### config.mk
export PLATFORM = ihp-sg13g2
export DESIGN_NAME = mc_controller
export DESIGN_NICKNAME = d
export VERILOG_FILES = /design/src/rtl/mc_controller.sv
export SDC_FILE = /design/constraint.sdc
export NUM_CORES = 1
export LEC_CHECK = 0
export BUFFER_PORTS_ARGS = -buffer_cell sg13g2_buf_2
export CAP_MARGIN = 10
export CORE_AREA = 22 22 85 88
export CTS_CLUSTER_SIZE = 5
export DETAILED_ROUTE_END_ITERATION = 8
export DIE_AREA = 0 0 107 110
export PLACE_DENSITY = 0.74
export RECOVER_POWER = 50
export SLEW_MARGIN = 5
export SYNTH_ARGS = -nofsm -noshare
export SYNTH_HDL_FRONTEND = slang
export SYNTH_SLANG_ARGS = --single-unit
### constraint.sdc
create_clock -name clk -period 1.1 [get_ports clk]
set_clock_uncertainty 0.1 [all_clocks]
set_input_delay 0.165 -clock clk [delete_from_list [all_inputs] [get_ports clk]]
set_output_delay 0.165 -clock clk [all_outputs]
set_load 0.1 [all_outputs]
### src/rtl/mc_controller.sv
// mc_controller
//
// Multi-cycle control FSM for the MIPS-subset datapath. One ALU and one
// unified instruction/data memory port are shared across the fetch, decode,
// execute, memory and writeback cycles of each instruction.
//
// Memory handshake: mem_req is held high for the whole access. The access
// completes in the cycle where mem_req=1 and mem_ready=1. mem_ready is ignored
// in states that do not request. With MEM_TIMEOUT != 0, an access that has
// already waited MEM_TIMEOUT cycles and still sees mem_ready=0 is abandoned.
// mem_err then pulses for that one cycle and the FSM returns to FETCH.
//
// Ports
//   clk          system clock, rising edge
//   rst          asynchronous active-low reset
//   opcode       instr[31:26] from the instruction register
//   funct        instr[5:0] from the instruction register
//   zero         ALU zero flag
//   mem_ready    memory completes the current access this cycle
//   mem_req      memory access request
//   mem_we       write qualifier for mem_req
//   iord         memory address select: 0 = PC, 1 = ALU-out register
//   ir_write     load instruction register
//   pc_en        PC load enable = pc_write | (branch & zero)
//   pc_src       00 ALU result, 01 ALU-out register, 10 jump address
//   reg_dst      0 = rt, 1 = rd
//   mem_to_reg   0 = ALU-out register, 1 = memory data register
//   reg_write    register file write enable
//   alu_src_a    0 = PC, 1 = rs
//   alu_src_b    00 rt, 01 constant 4, 10 sign-extended imm, 11 imm<<2
//   alu_control  010 add, 110 sub, 000 and, 001 or, 111 slt
//   illegal      unsupported opcode/funct pulse
//   mem_err      memory timeout pulse
//   state        current FSM state (debug)

module mc_controller #(
    parameter int unsigned MEM_TIMEOUT = 255
) (
    input  logic       clk,
    input  logic       rst,
    input  logic [5:0] opcode,
    input  logic [5:0] funct,
    input  logic       zero,
    input  logic       mem_ready,
    output logic       mem_req,
    output logic       mem_we,
    output logic       iord,
    output logic       ir_write,
    output logic       pc_en,
    output logic [1:0] pc_src,
    output logic       reg_dst,
    output logic       mem_to_reg,
    output logic       reg_write,
    output logic       alu_src_a,
    output logic [1:0] alu_src_b,
    output logic [2:0] alu_control,
    output logic       illegal,
    output logic       mem_err,
    output logic [3:0] state
);

    localparam int CW = (MEM_TIMEOUT < 2) ? 1 : $clog2(MEM_TIMEOUT + 1);
    localparam logic [CW-1:0] TMO = CW'(MEM_TIMEOUT);

    localparam logic [5:0] OP_RTYPE = 6'b000000;
    localparam logic [5:0] OP_LW    = 6'b100011;
    localparam logic [5:0] OP_SW    = 6'b101011;
    localparam logic [5:0] OP_ADDI  = 6'b001000;
    localparam logic [5:0] OP_BEQ   = 6'b000100;
    localparam logic [5:0] OP_J     = 6'b000010;

    localparam logic [5:0] FN_ADD = 6'b100000;
    localparam logic [5:0] FN_SUB = 6'b100010;
    localparam logic [5:0] FN_AND = 6'b100100;
    localparam logic [5:0] FN_OR  = 6'b100101;
    localparam logic [5:0] FN_SLT = 6'b101010;

    typedef enum logic [3:0] {
        S_RST     = 4'd0,
        S_FETCH   = 4'd1,
        S_DECODE  = 4'd2,
        S_MEMADR  = 4'd3,
        S_MEMRD   = 4'd4,
        S_MEMWB   = 4'd5,
        S_MEMWR   = 4'd6,
        S_EXEC    = 4'd7,
        S_ALUWB   = 4'd8,
        S_ADDI_EX = 4'd9,
        S_ADDI_WB = 4'd10,
        S_BRANCH  = 4'd11,
        S_JUMP    = 4'd12
    } state_e;

    state_e        state_q, state_d;
    logic [CW-1:0] wait_cnt_q, wait_cnt_d;
    logic          pc_write;
    logic          branch;
    logic          timeout_hit;

    // Only meaningful inside a requesting state: the access has used up its
    // wait budget and memory is still not ready.
    assign timeout_hit = (MEM_TIMEOUT != 0) && !mem_ready && (wait_cnt_q == TMO);

    always_ff @(posedge clk or negedge rst) begin
        if (!rst) begin
            state_q    <= S_RST;
            wait_cnt_q <= '0;
        end else begin
            state_q    <= state_d;
            wait_cnt_q <= wait_cnt_d;
        end
    end

    always_comb begin
        state_d     = state_q;
        mem_req     = 1'b0;
        mem_we      = 1'b0;
        iord        = 1'b0;
        ir_write    = 1'b0;
        pc_write    = 1'b0;
        branch      = 1'b0;
        pc_src      = 2'b00;
        reg_dst     = 1'b0;
        mem_to_reg  = 1'b0;
        reg_write   = 1'b0;
        alu_src_a   = 1'b0;
        alu_src_b   = 2'b00;
        alu_control = 3'b010;
        illegal     = 1'b0;
        mem_err     = 1'b0;
        wait_cnt_d  = '0;

        case (state_q)
            S_RST: begin
                alu_control = 3'b000;
                state_d     = S_FETCH;
            end
            S_FETCH: begin
                // ALU computes PC+4 every fetch cycle; the PC and IR only
                // load in the ready cycle so each instruction bumps PC once.
                mem_req   = 1'b1;
                alu_src_b = 2'b01;
                ir_write  = mem_ready;
                pc_write  = mem_ready;
                if (mem_ready) begin
                    state_d = S_DECODE;
                end else if (timeout_hit) begin
                    mem_err = 1'b1;
                    state_d = S_FETCH;
                end
            end
            S_DECODE: begin
                // Branch target precomputed into the ALU-out register.
                alu_src_b = 2'b11;
                case (opcode)
                    OP_RTYPE:     state_d = S_EXEC;
                    OP_LW, OP_SW: state_d = S_MEMADR;
                    OP_ADDI:      state_d = S_ADDI_EX;
                    OP_BEQ:       state_d = S_BRANCH;
                    OP_J:         state_d = S_JUMP;
                    default: begin
                        illegal = 1'b1;
                        state_d = S_FETCH;
                    end
                endcase
            end
            S_MEMADR: begin
                alu_src_a = 1'b1;
                alu_src_b = 2'b10;
                state_d   = (opcode == OP_LW) ? S_MEMRD : S_MEMWR;
            end
            S_MEMRD: begin
                mem_req = 1'b1;
                iord    = 1'b1;
                if (mem_ready) begin
                    state_d = S_MEMWB;
                end else if (timeout_hit) begin
                    mem_err = 1'b1;
                    state_d = S_FETCH;
                end
            end
            S_MEMWB: begin
                mem_to_reg = 1'b1;
                reg_write  = 1'b1;
                state_d    = S_FETCH;
            end
            S_MEMWR: begin
                mem_req = 1'b1;
                mem_we  = 1'b1;
                iord    = 1'b1;
                if (mem_ready) begin
                    state_d = S_FETCH;
                end else if (timeout_hit) begin
                    mem_err = 1'b1;
                    state_d = S_FETCH;
                end
            end
            S_EXEC: begin
                alu_src_a = 1'b1;
                state_d   = S_ALUWB;
                case (funct)
                    FN_ADD:  alu_control = 3'b010;
                    FN_SUB:  alu_control = 3'b110;
                    FN_AND:  alu_control = 3'b000;
                    FN_OR:   alu_control = 3'b001;
                    FN_SLT:  alu_control = 3'b111;
                    default: begin
                        alu_control = 3'b010;
                        illegal     = 1'b1;
                        state_d     = S_FETCH;
                    end
                endcase
            end
            S_ALUWB: begin
                reg_dst   = 1'b1;
                reg_write = 1'b1;
                state_d   = S_FETCH;
            end
            S_ADDI_EX: begin
                alu_src_a = 1'b1;
                alu_src_b = 2'b10;
                state_d   = S_ADDI_WB;
            end
            S_ADDI_WB: begin
                reg_write = 1'b1;
                state_d   = S_FETCH;
            end
            S_BRANCH: begin
                // Subtract rs-rt; zero feeds pc_en in this same cycle.
                alu_src_a   = 1'b1;
                alu_control = 3'b110;
                branch      = 1'b1;
                pc_src      = 2'b01;
                state_d     = S_FETCH;
            end
            S_JUMP: begin
                pc_src   = 2'b10;
                pc_write = 1'b1;
                state_d  = S_FETCH;
            end
            default: begin
                state_d = S_FETCH;
            end
        endcase

        // Counter is zero on entry to every requesting state because it is
        // cleared whenever an access ends (ready, abort) or no request is up.
        if (mem_req && !mem_ready && !timeout_hit && (MEM_TIMEOUT != 0)) begin
            wait_cnt_d = wait_cnt_q + CW'(1);
        end
    end

    assign pc_en = pc_write | (branch & zero);
    assign state = state_q;

endmodule

==> PnR_summary.wiki, run 1 <==
{| class="wikitable"
! Metric !! Value
|-
| Synthesized area || 1744 µm²
|-
| Worst path buffer plus inverter count || 2
|-
| Dpl cell area || 3130 µm²
|-
| Hold Crit Class || in2reg
|-
| Via count of the first global-routing pass || 1320
|-
| Cells traversed along the worst timing path || buf_1 > nand2b_1 > o21ai_1 > nand2_2 > nor2_2 > buf_16
|-
| Final count of pins violating max slew || 0
|-
| Area used by multi-input combinational logic || about 1200 µm²
|-
| Clock sinks || 12
|-
| Failing checks || setup timing
|-
| Final number of setup-violating endpoints || 30
|-
| Proportion of synthesized chip area in sequential cells || 0.3372
|-
| Portion of total power attributed to the clock network || 0.042
|-
| Initial Utilization || 0.4315
|-
| Max-fanout violation count || 0
|-
| Worst path top cell family by delay || simple AND/OR/NAND/NOR gates
|-
| Setup repair after global routing missed its margin || yes
|-
| Die span in y || 110 µm
|-
| Count of inserted antenna diode cells || 0
|-
| Normalized max-slew margin || 0.8903
|-
| Total length of routed wires || 8.166 mm
|-
| Commonest cells after routing, fill and taps aside || sg13g2_buf_1 (48), sg13g2_buf_2 (33), sg13g2_buf_16 (21)
|-
| Register-to-register path setup slack || -0.19 ns
|-
| Mapped Nets || 154
|-
| Launching element type of the critical path || flop
|-
| Run status || complete, but fails checks
|-
| Dpl cells || 212
|-
| Width of the chip || about 110 µm
|-
| Finished layout cell area || roughly 3700 µm²
|-
| Number of well taps || 0
|-
| Tmin final || 1.398 ns
|-
| Count of vias placed by the detailed router || about 1600
|-
| Floorplan die area || 11770 µm²
|-
| Flip-flop and latch count after synthesis || 12
|-
| Pre-antenna DRT Iters || 4
|-
| Max-cap check violation count || 0
|-
| Slew @ Worst Pin || 0.2750 ns
|-
| Clock slew at reported path FFs || 0.09 ns
|-
| Standby leakage power || 78.45 nW
|-
| PortBufs || 37
|-
| Insertion delay of the later-clocked pin in the worst-skew pair || 0.19 ns
|-
| Maximum fanout count along the critical path || 6
|-
| DPL Wire Length || ~4.4 mm
|-
| Worst Path Arrival || 1.13 ns
|-
| Relative contribution of sequential cells to total power || 0.192
|-
| Antenna violations before repair || 0
|-
| Detailed-route wire length per cell || 33.33 µm
|-
| Endpoint type of the worst setup path || primary output
|-
| Synth Warn # || 1
|-
| Switch Pwr || 1.819 mW
|-
| Area added between synthesis and finish || 111.7%
|-
| Max rail drop VDD || ~11 mV
|-
| Number of primary I/O pins || 38
|-
| Wire length of the first global-routing pass || about 9.2 mm
|-
| Remaining antenna violation count || 0
|-
| Number of core rows || 17
|-
| Min setup slack post-route || -0.2981 ns
|-
| Maximum clock path buffer count || 2
|-
| Share of post-route cells with drive strength above 1 || 0.4327
|-
| Sequential cell area || 598.8 µm²
|-
| # H-tree levels || 1
|-
| Unique masters post-synth || 23
|-
| Delay of the slowest cell on the worst path || 0.24 ns
|-
| Average vias per placed instance || 6.731
|-
| Critical path required time || 0.83 ns
|-
| Number of buffers added by the clock tree synthesis step || 3
|-
| CTS tree || built
|-
| Pwr/cell area || 1078 nW/µm²
|-
| Cell with the largest stage delay on the worst path || sg13g2_dfrbpq_2
|-
| Final worst-path cycle share || 1.271
|-
| Hold-fix buffers at CTS || 0
|-
| Global Route Usage Sum || 0.07072
|-
| Upper clock frequency limit || between 700 and 800 MHz
|-
| Type of the worst setup path || reg2out
|-
| Pin count of the biggest net entering global routing || 9
|-
| Final hold violation count || 0
|-
| Number of violations reported at the end of detailed-routing iteration 0 || 260
|-
| Filler cell count || 94
|-
| Number of instances in the synthesized netlist || between 100 and 150
|-
| Count of nets after finishing || 262
|-
| Final routed DRC violation total || 0
|-
| Net switching fraction of the power || 0.4573
|-
| GP Congestion || approximately 0.5
|-
| Final Instance Count excl. Fillers || around 250
|-
| Part of the power in combinational logic || 0.766
|-
| Pre-CTS worst setup slack || -0.08457 ns
|-
| Clock Root Buffer || sg13g2_buf_2
|-
| Core footprint || between 4000 and 5000 µm²
|-
| Cell Int Power || 2.159 mW
|-
| Post-Synthesis Mean Instance Area || 12.64 µm²
|-
| GRT Residual Overflow || 0
|-
| Most common cell after layout, fill and taps aside || sg13g2_buf_1
|}
[flip-flops by register name, indices dropped and copies added, names as in the netlist]
name and cells:
state 4, wait_cnt_q 8
[metal layers]
metal	wire, µm	global-route usage
Metal2	4059	0.2042
Metal4	1270	0.001634
Metal3	2827	0.09013
Metal5	9	0
[synthesized netlist by cell type, drive strengths merged]
master	instances	area share
nand3	8	0.042
a22oi	4	0.025
a21oi	7	0.036
nand3b	1	0.0073
or2	5	0.026
nor2b	5	0.026
xnor2	2	0.017
buf	5	0.021
dfrbpq	12	0.34
nor2	23	0.096
nand2	9	0.037
or3	1	0.0073
nand2b	12	0.062
nor3	9	0.047
and2	3	0.016
or4	3	0.025
and4	1	0.0094
o21ai	9	0.047
nor4	4	0.025
nand4	1	0.0062
inv	6	0.019
xor2	6	0.050
a221oi	2	0.017
[worst register-to-register path, stage delays in order, from the launching register on]
cell and delay (ns):
sg13g2_dfrbpq_2 0.23, sg13g2_buf_1 0.09, sg13g2_buf_4 0.11, sg13g2_buf_1 0.12
sg13g2_nor3_1 0.07, sg13g2_nor4_1 0.22, sg13g2_o21ai_1 0.14, sg13g2_nand3_1 0.08
[worst paths after layout]
path                                    startpoint                       to  cells past startpoint
max                             state[0]$_DFF_PN0_                  mem_err                      6
min                                      mem_ready  wait_cnt_q[3]$_DFF_PN0_                      4
max reg2reg                     state[3]$_DFF_PN0_       state[1]$_DFF_PN0_                      7
min reg2reg                wait_cnt_q[7]$_DFF_PN0_  wait_cnt_q[7]$_DFF_PN0_                      2
max in group asynchronous                      rst  wait_cnt_q[1]$_DFF_PN0_                      2
min in group asynchronous                      rst       state[2]$_DFF_PN0_                      1
[kinds of logic (layout without fill, tap and decap cells)]
family	Yosys count	in the layout	synth area share
buf+inv	11	118	0.03955
xor+xnor	8	8	0.06660
compound gates	22	22	0.1248
simple gates	85	85	0.4319
flops	12	12	0.3372
[area by class of cell]
cell class,instances,share of cell area
clock buffers,4,0.009341
inverters,6,0.009341
multi-input cells,115,0.3383
flip-flops and latches,12,0.1622
repair buffers,108,0.4808
[stage by stage]
stage	setup TNS, ns	util	power, mW	hold slack (ns)
after floorplan	-6.696	-	2.085	0.1620
after global placement	-0.09015	0.7746	3.107	0.2252
after detailed placement	-0.2734	0.7746	3.153	0.2407
after CTS	-1.759	0.8343	3.467	0.1359
after global routing	-6.120	0.9133	4.088	0.2282
final	-4.478	0.9133	3.978	0.2099
[power groups by stage]
stage	sequential, mW	combinational (mW)	clock, mW
after floorplan	0.918	1.17	0
after global placement	0.756	2.35	0
after detailed placement	0.759	2.39	0
after CTS	0.754	2.56	0.153
after global routing	0.768	3.14	0.177
final	0.762	3.05	0.168
[timing repair]
action | 4_1_cts | 5_1_grt
endpoints found under the hold margin | 0 | 0
gates resized for setup | 26 | 32
setup buffers | 15 | 19
cloned | 0 | 0
pin swaps | 15 | 16
setup endpoints to repair | 24 | 33
Note: power is estimated with default switching activity, not from simulation.
==> inputs of run 2 (changes only) <==
PLACE_DENSITY = 0.7   (was 0.74)
==> run 2 against run 1 <==
The run still ends with setup timing unresolved; critical path depth fell by 1; setup slack improved by 0.073 ns; sequential power about the same; design area decreased by 3.3%; total power shrank 3.1%; worst hold slack got worse by 0.073 ns; global-route usage decreased by 0.26 points; largest cell class unchanged; highest routed layer unchanged.
==> PnR_summary.wiki, run 2 (synthesis gave the netlist of run 1 again) <==
{| class="wikitable"
! Metric !! Value
|-
| Pwr/cell area || 1081 nW/µm²
|-
| Relative contribution of sequential cells to total power || 0.198
|-
| Remaining antenna violation count || 0
|-
| Core footprint || between 4000 and 5000 µm²
|-
| Count of inserted antenna diode cells || 0
|-
| Number of core rows || 17
|-
| Final count of pins violating max slew || 0
|-
| Wire length of the first global-routing pass || between 8 and 9 mm
|-
| Share of post-route cells with drive strength above 1 || 0.4191
|-
| Util after Layout || 0.8828
|-
| Tmin final || 1.325 ns
|-
| Top reg by flops || wait_cnt_q
|-
| Insertion delay of the later-clocked pin in the worst-skew pair || 0.17 ns
|-
| Critical path required time || about 0.83 ns
|-
| DPL Wire Length || around 4 mm
|-
| Count of vias placed by the detailed router || between 1000 and 1500
|-
| Setup repair after global routing missed its margin || yes
|-
| Floorplan die area || 11770 µm²
|-
| Via count of the first global-routing pass || 1350
|-
| Cells traversed along the worst timing path || and4_2 > nand4_1 > buf_2 > nor2_2 > buf_16
|-
| Delay of the slowest cell on the worst path || 0.21 ns
|-
| Average vias per placed instance || around 6.2
|-
| Number of well taps || 0
|-
| Net switching fraction of the power || 0.4479
|-
| Detailed-route wire length per cell || 29.17 µm
|-
| Endpoint type of the worst setup path || primary output
|-
| Type of the worst setup path || reg2out
|-
| Most common cell after layout, fill and taps aside || sg13g2_buf_1
|-
| Width of the chip || 107 µm
|-
| R2r startpoint || wait_cnt_q[3]$_DFF_PN0_
|-
| Launch point of the critical path || wait_cnt_q[3]$_DFF_PN0_
|-
| Pre-CTS worst setup slack || -0.04859 ns
|-
| Switch Pwr || 1.727 mW
|-
| Die span in y || 110 µm
|-
| Upper clock frequency limit || approximately 750 MHz
|-
| Min setup slack post-route || -0.2249 ns
|-
| GRT Residual Overflow || 0
|-
| Final hold violation count || 0
|-
| Maximum clock path buffer count || 2
|-
| Run status || complete, but fails checks
|-
| Max-fanout violation count || 0
|-
| Flip-flop count of the largest register after layout || 8
|-
| Part of the power in combinational logic || 0.761
|-
| Pin count of the biggest net entering global routing || 9
|-
| Hold Worst Slack || 0.1373 ns
|-
| Count of nets after finishing || ~260
|-
| Clock Root Buffer || sg13g2_buf_2
|-
| Setup TNS after final layout || -3.091 ns
|-
| Initial Utilization || 0.4315
|-
| # H-tree levels || 1
|-
| Clock slew at reported path FFs || around 0.080 ns
|-
| Worst Path Arrival || 1.06 ns
|-
| Global Route Usage Sum || 0.06811
|-
| Maximum fanout count along the critical path || 2
|-
| Clock sinks || 12
|-
| Final number of setup-violating endpoints || 26
|-
| CTS tree || built
|-
| Number of buffers added by the clock tree synthesis step || 3
|-
| Final routed DRC violation total || 0
|-
| Dpl cells || 210
|-
| Final worst-path cycle share || 1.204
|-
| Commonest cells after routing, fill and taps aside || sg13g2_buf_1 (46), sg13g2_buf_2 (32), sg13g2_buf_16 (18)
|-
| Standby leakage power || ~83 nW
|-
| Max-cap check violation count || 0
|-
| Failing checks || setup timing
|-
| Cell with the largest stage delay on the worst path || sg13g2_dfrbpq_1
|-
| Area added between synthesis and finish || 104.6%
|-
| Filler cell count || 105
|-
| Antenna violations before repair || 0
|-
| PortBufs || 37
|-
| Slew @ Worst Pin || 0.2295 ns
|-
| Pre-antenna DRT Iters || 4
|-
| Total length of routed wires || 7.029 mm
|-
| Max rail drop VDD || 14.86 mV
|-
| Number of violations reported at the end of detailed-routing iteration 0 || 155
|-
| Normalized max-slew margin || 0.9085
|-
| Number of primary I/O pins || 38
|-
| Portion of total power attributed to the clock network || 0.041
|-
| Launching element type of the critical path || flop
|-
| Hold Crit Class || in2async
|-
| Final Instance Count excl. Fillers || 241
|-
| Cell Int Power || 2.129 mW
|-
| GP Congestion || slightly above 0.5
|}
==> run 2: cell count changes in the layout (fill, tap and decap cells not counted) <==
cell | previous run | this run
sg13g2_nand2b_1 | 7 | 8
sg13g2_buf_2 | 33 | 32
sg13g2_buf_8 | 7 | 9
sg13g2_dfrbpq_2 | 6 | 4
sg13g2_nor2_1 | 13 | 12
sg13g2_a21oi_1 | 3 | 4
sg13g2_buf_16 | 21 | 18
sg13g2_dfrbpq_1 | 6 | 8
sg13g2_nand2b_2 | 5 | 4
sg13g2_buf_1 | 48 | 46
sg13g2_nor2_2 | 10 | 11
sg13g2_a21oi_2 | 4 | 3
==> run 2: power groups by stage <==
stage	sequential, mW	combinational (mW)	clock (mW)
3_5_place_dp	0.760	2.37	0
5_1_grt	0.773	3.04	0.170
2_1_floorplan	0.918	1.17	0
6_report	0.765	2.93	0.158
3_3_place_gp	0.759	2.34	0
4_1_cts	0.748	2.55	0.150
==> run 2: repair_timing <==
action / in CTS / in global routing
resized for setup: 27 / 30
setup endpoints to repair: 20 / 28
pin swaps: 17 / 17
hold buffers: 0 / 0
setup buffers: 20 / 10
hold endpoints to repair: 0 / 0
==> run 2: per-layer routing <==
metal,wire length (µm),up-vias,track usage
Metal2,3700,715,0.1834
Metal5,20,-,0
Metal1,-,694,-
Metal3,2663,87,0.09713
Metal4,644,3,0.001634
==> run 2: critical path, delay by kind of cell, from the launching register on <==
kind / cells / cell delay [ns]
buffers and inverters: 2 / 0.24
DFF: 1 / 0.21
and+or+nand+nor: 3 / 0.43
==> run 2: path summary, 6_finish.rpt <==
kind / slack, ns / end / cells past startpoint
min in group clk: 0.20 / wait_cnt_q[3]$_DFF_PN0_ / 4
hold / removal: 0.14 / wait_cnt_q[7]$_DFF_PN0_ / 1
max in group asynchronous: 0.45 / wait_cnt_q[1]$_DFF_PN0_ / 2
hold reg to reg: 0.28 / wait_cnt_q[4]$_DFF_PN0_ / 2
setup / recovery: -0.22 / mem_err / 5
setup reg to reg: -0.20 / state[0]$_DFF_PN0_ / 6
==> run 2: stage by stage <==
stage	total power, mW	cell area [µm²]
3_3_place_gp	3.094	3046
3_5_place_dp	3.132	3046
2_1_floorplan	2.085	1874
4_1_cts	3.446	3335
5_1_grt	3.983	3567
6_report	3.857	3567
==> run 2: area by class of cell <==
class                           instances  area [µm²]  area share
Timing Repair Buffer                  104        1662      0.4659
Multi-Input combinational cell        115        1241      0.3479
Clock buffer                            4       34.47    0.009664
Sequential cell                        12       595.1      0.1668
Inverter                                6       34.47    0.009664
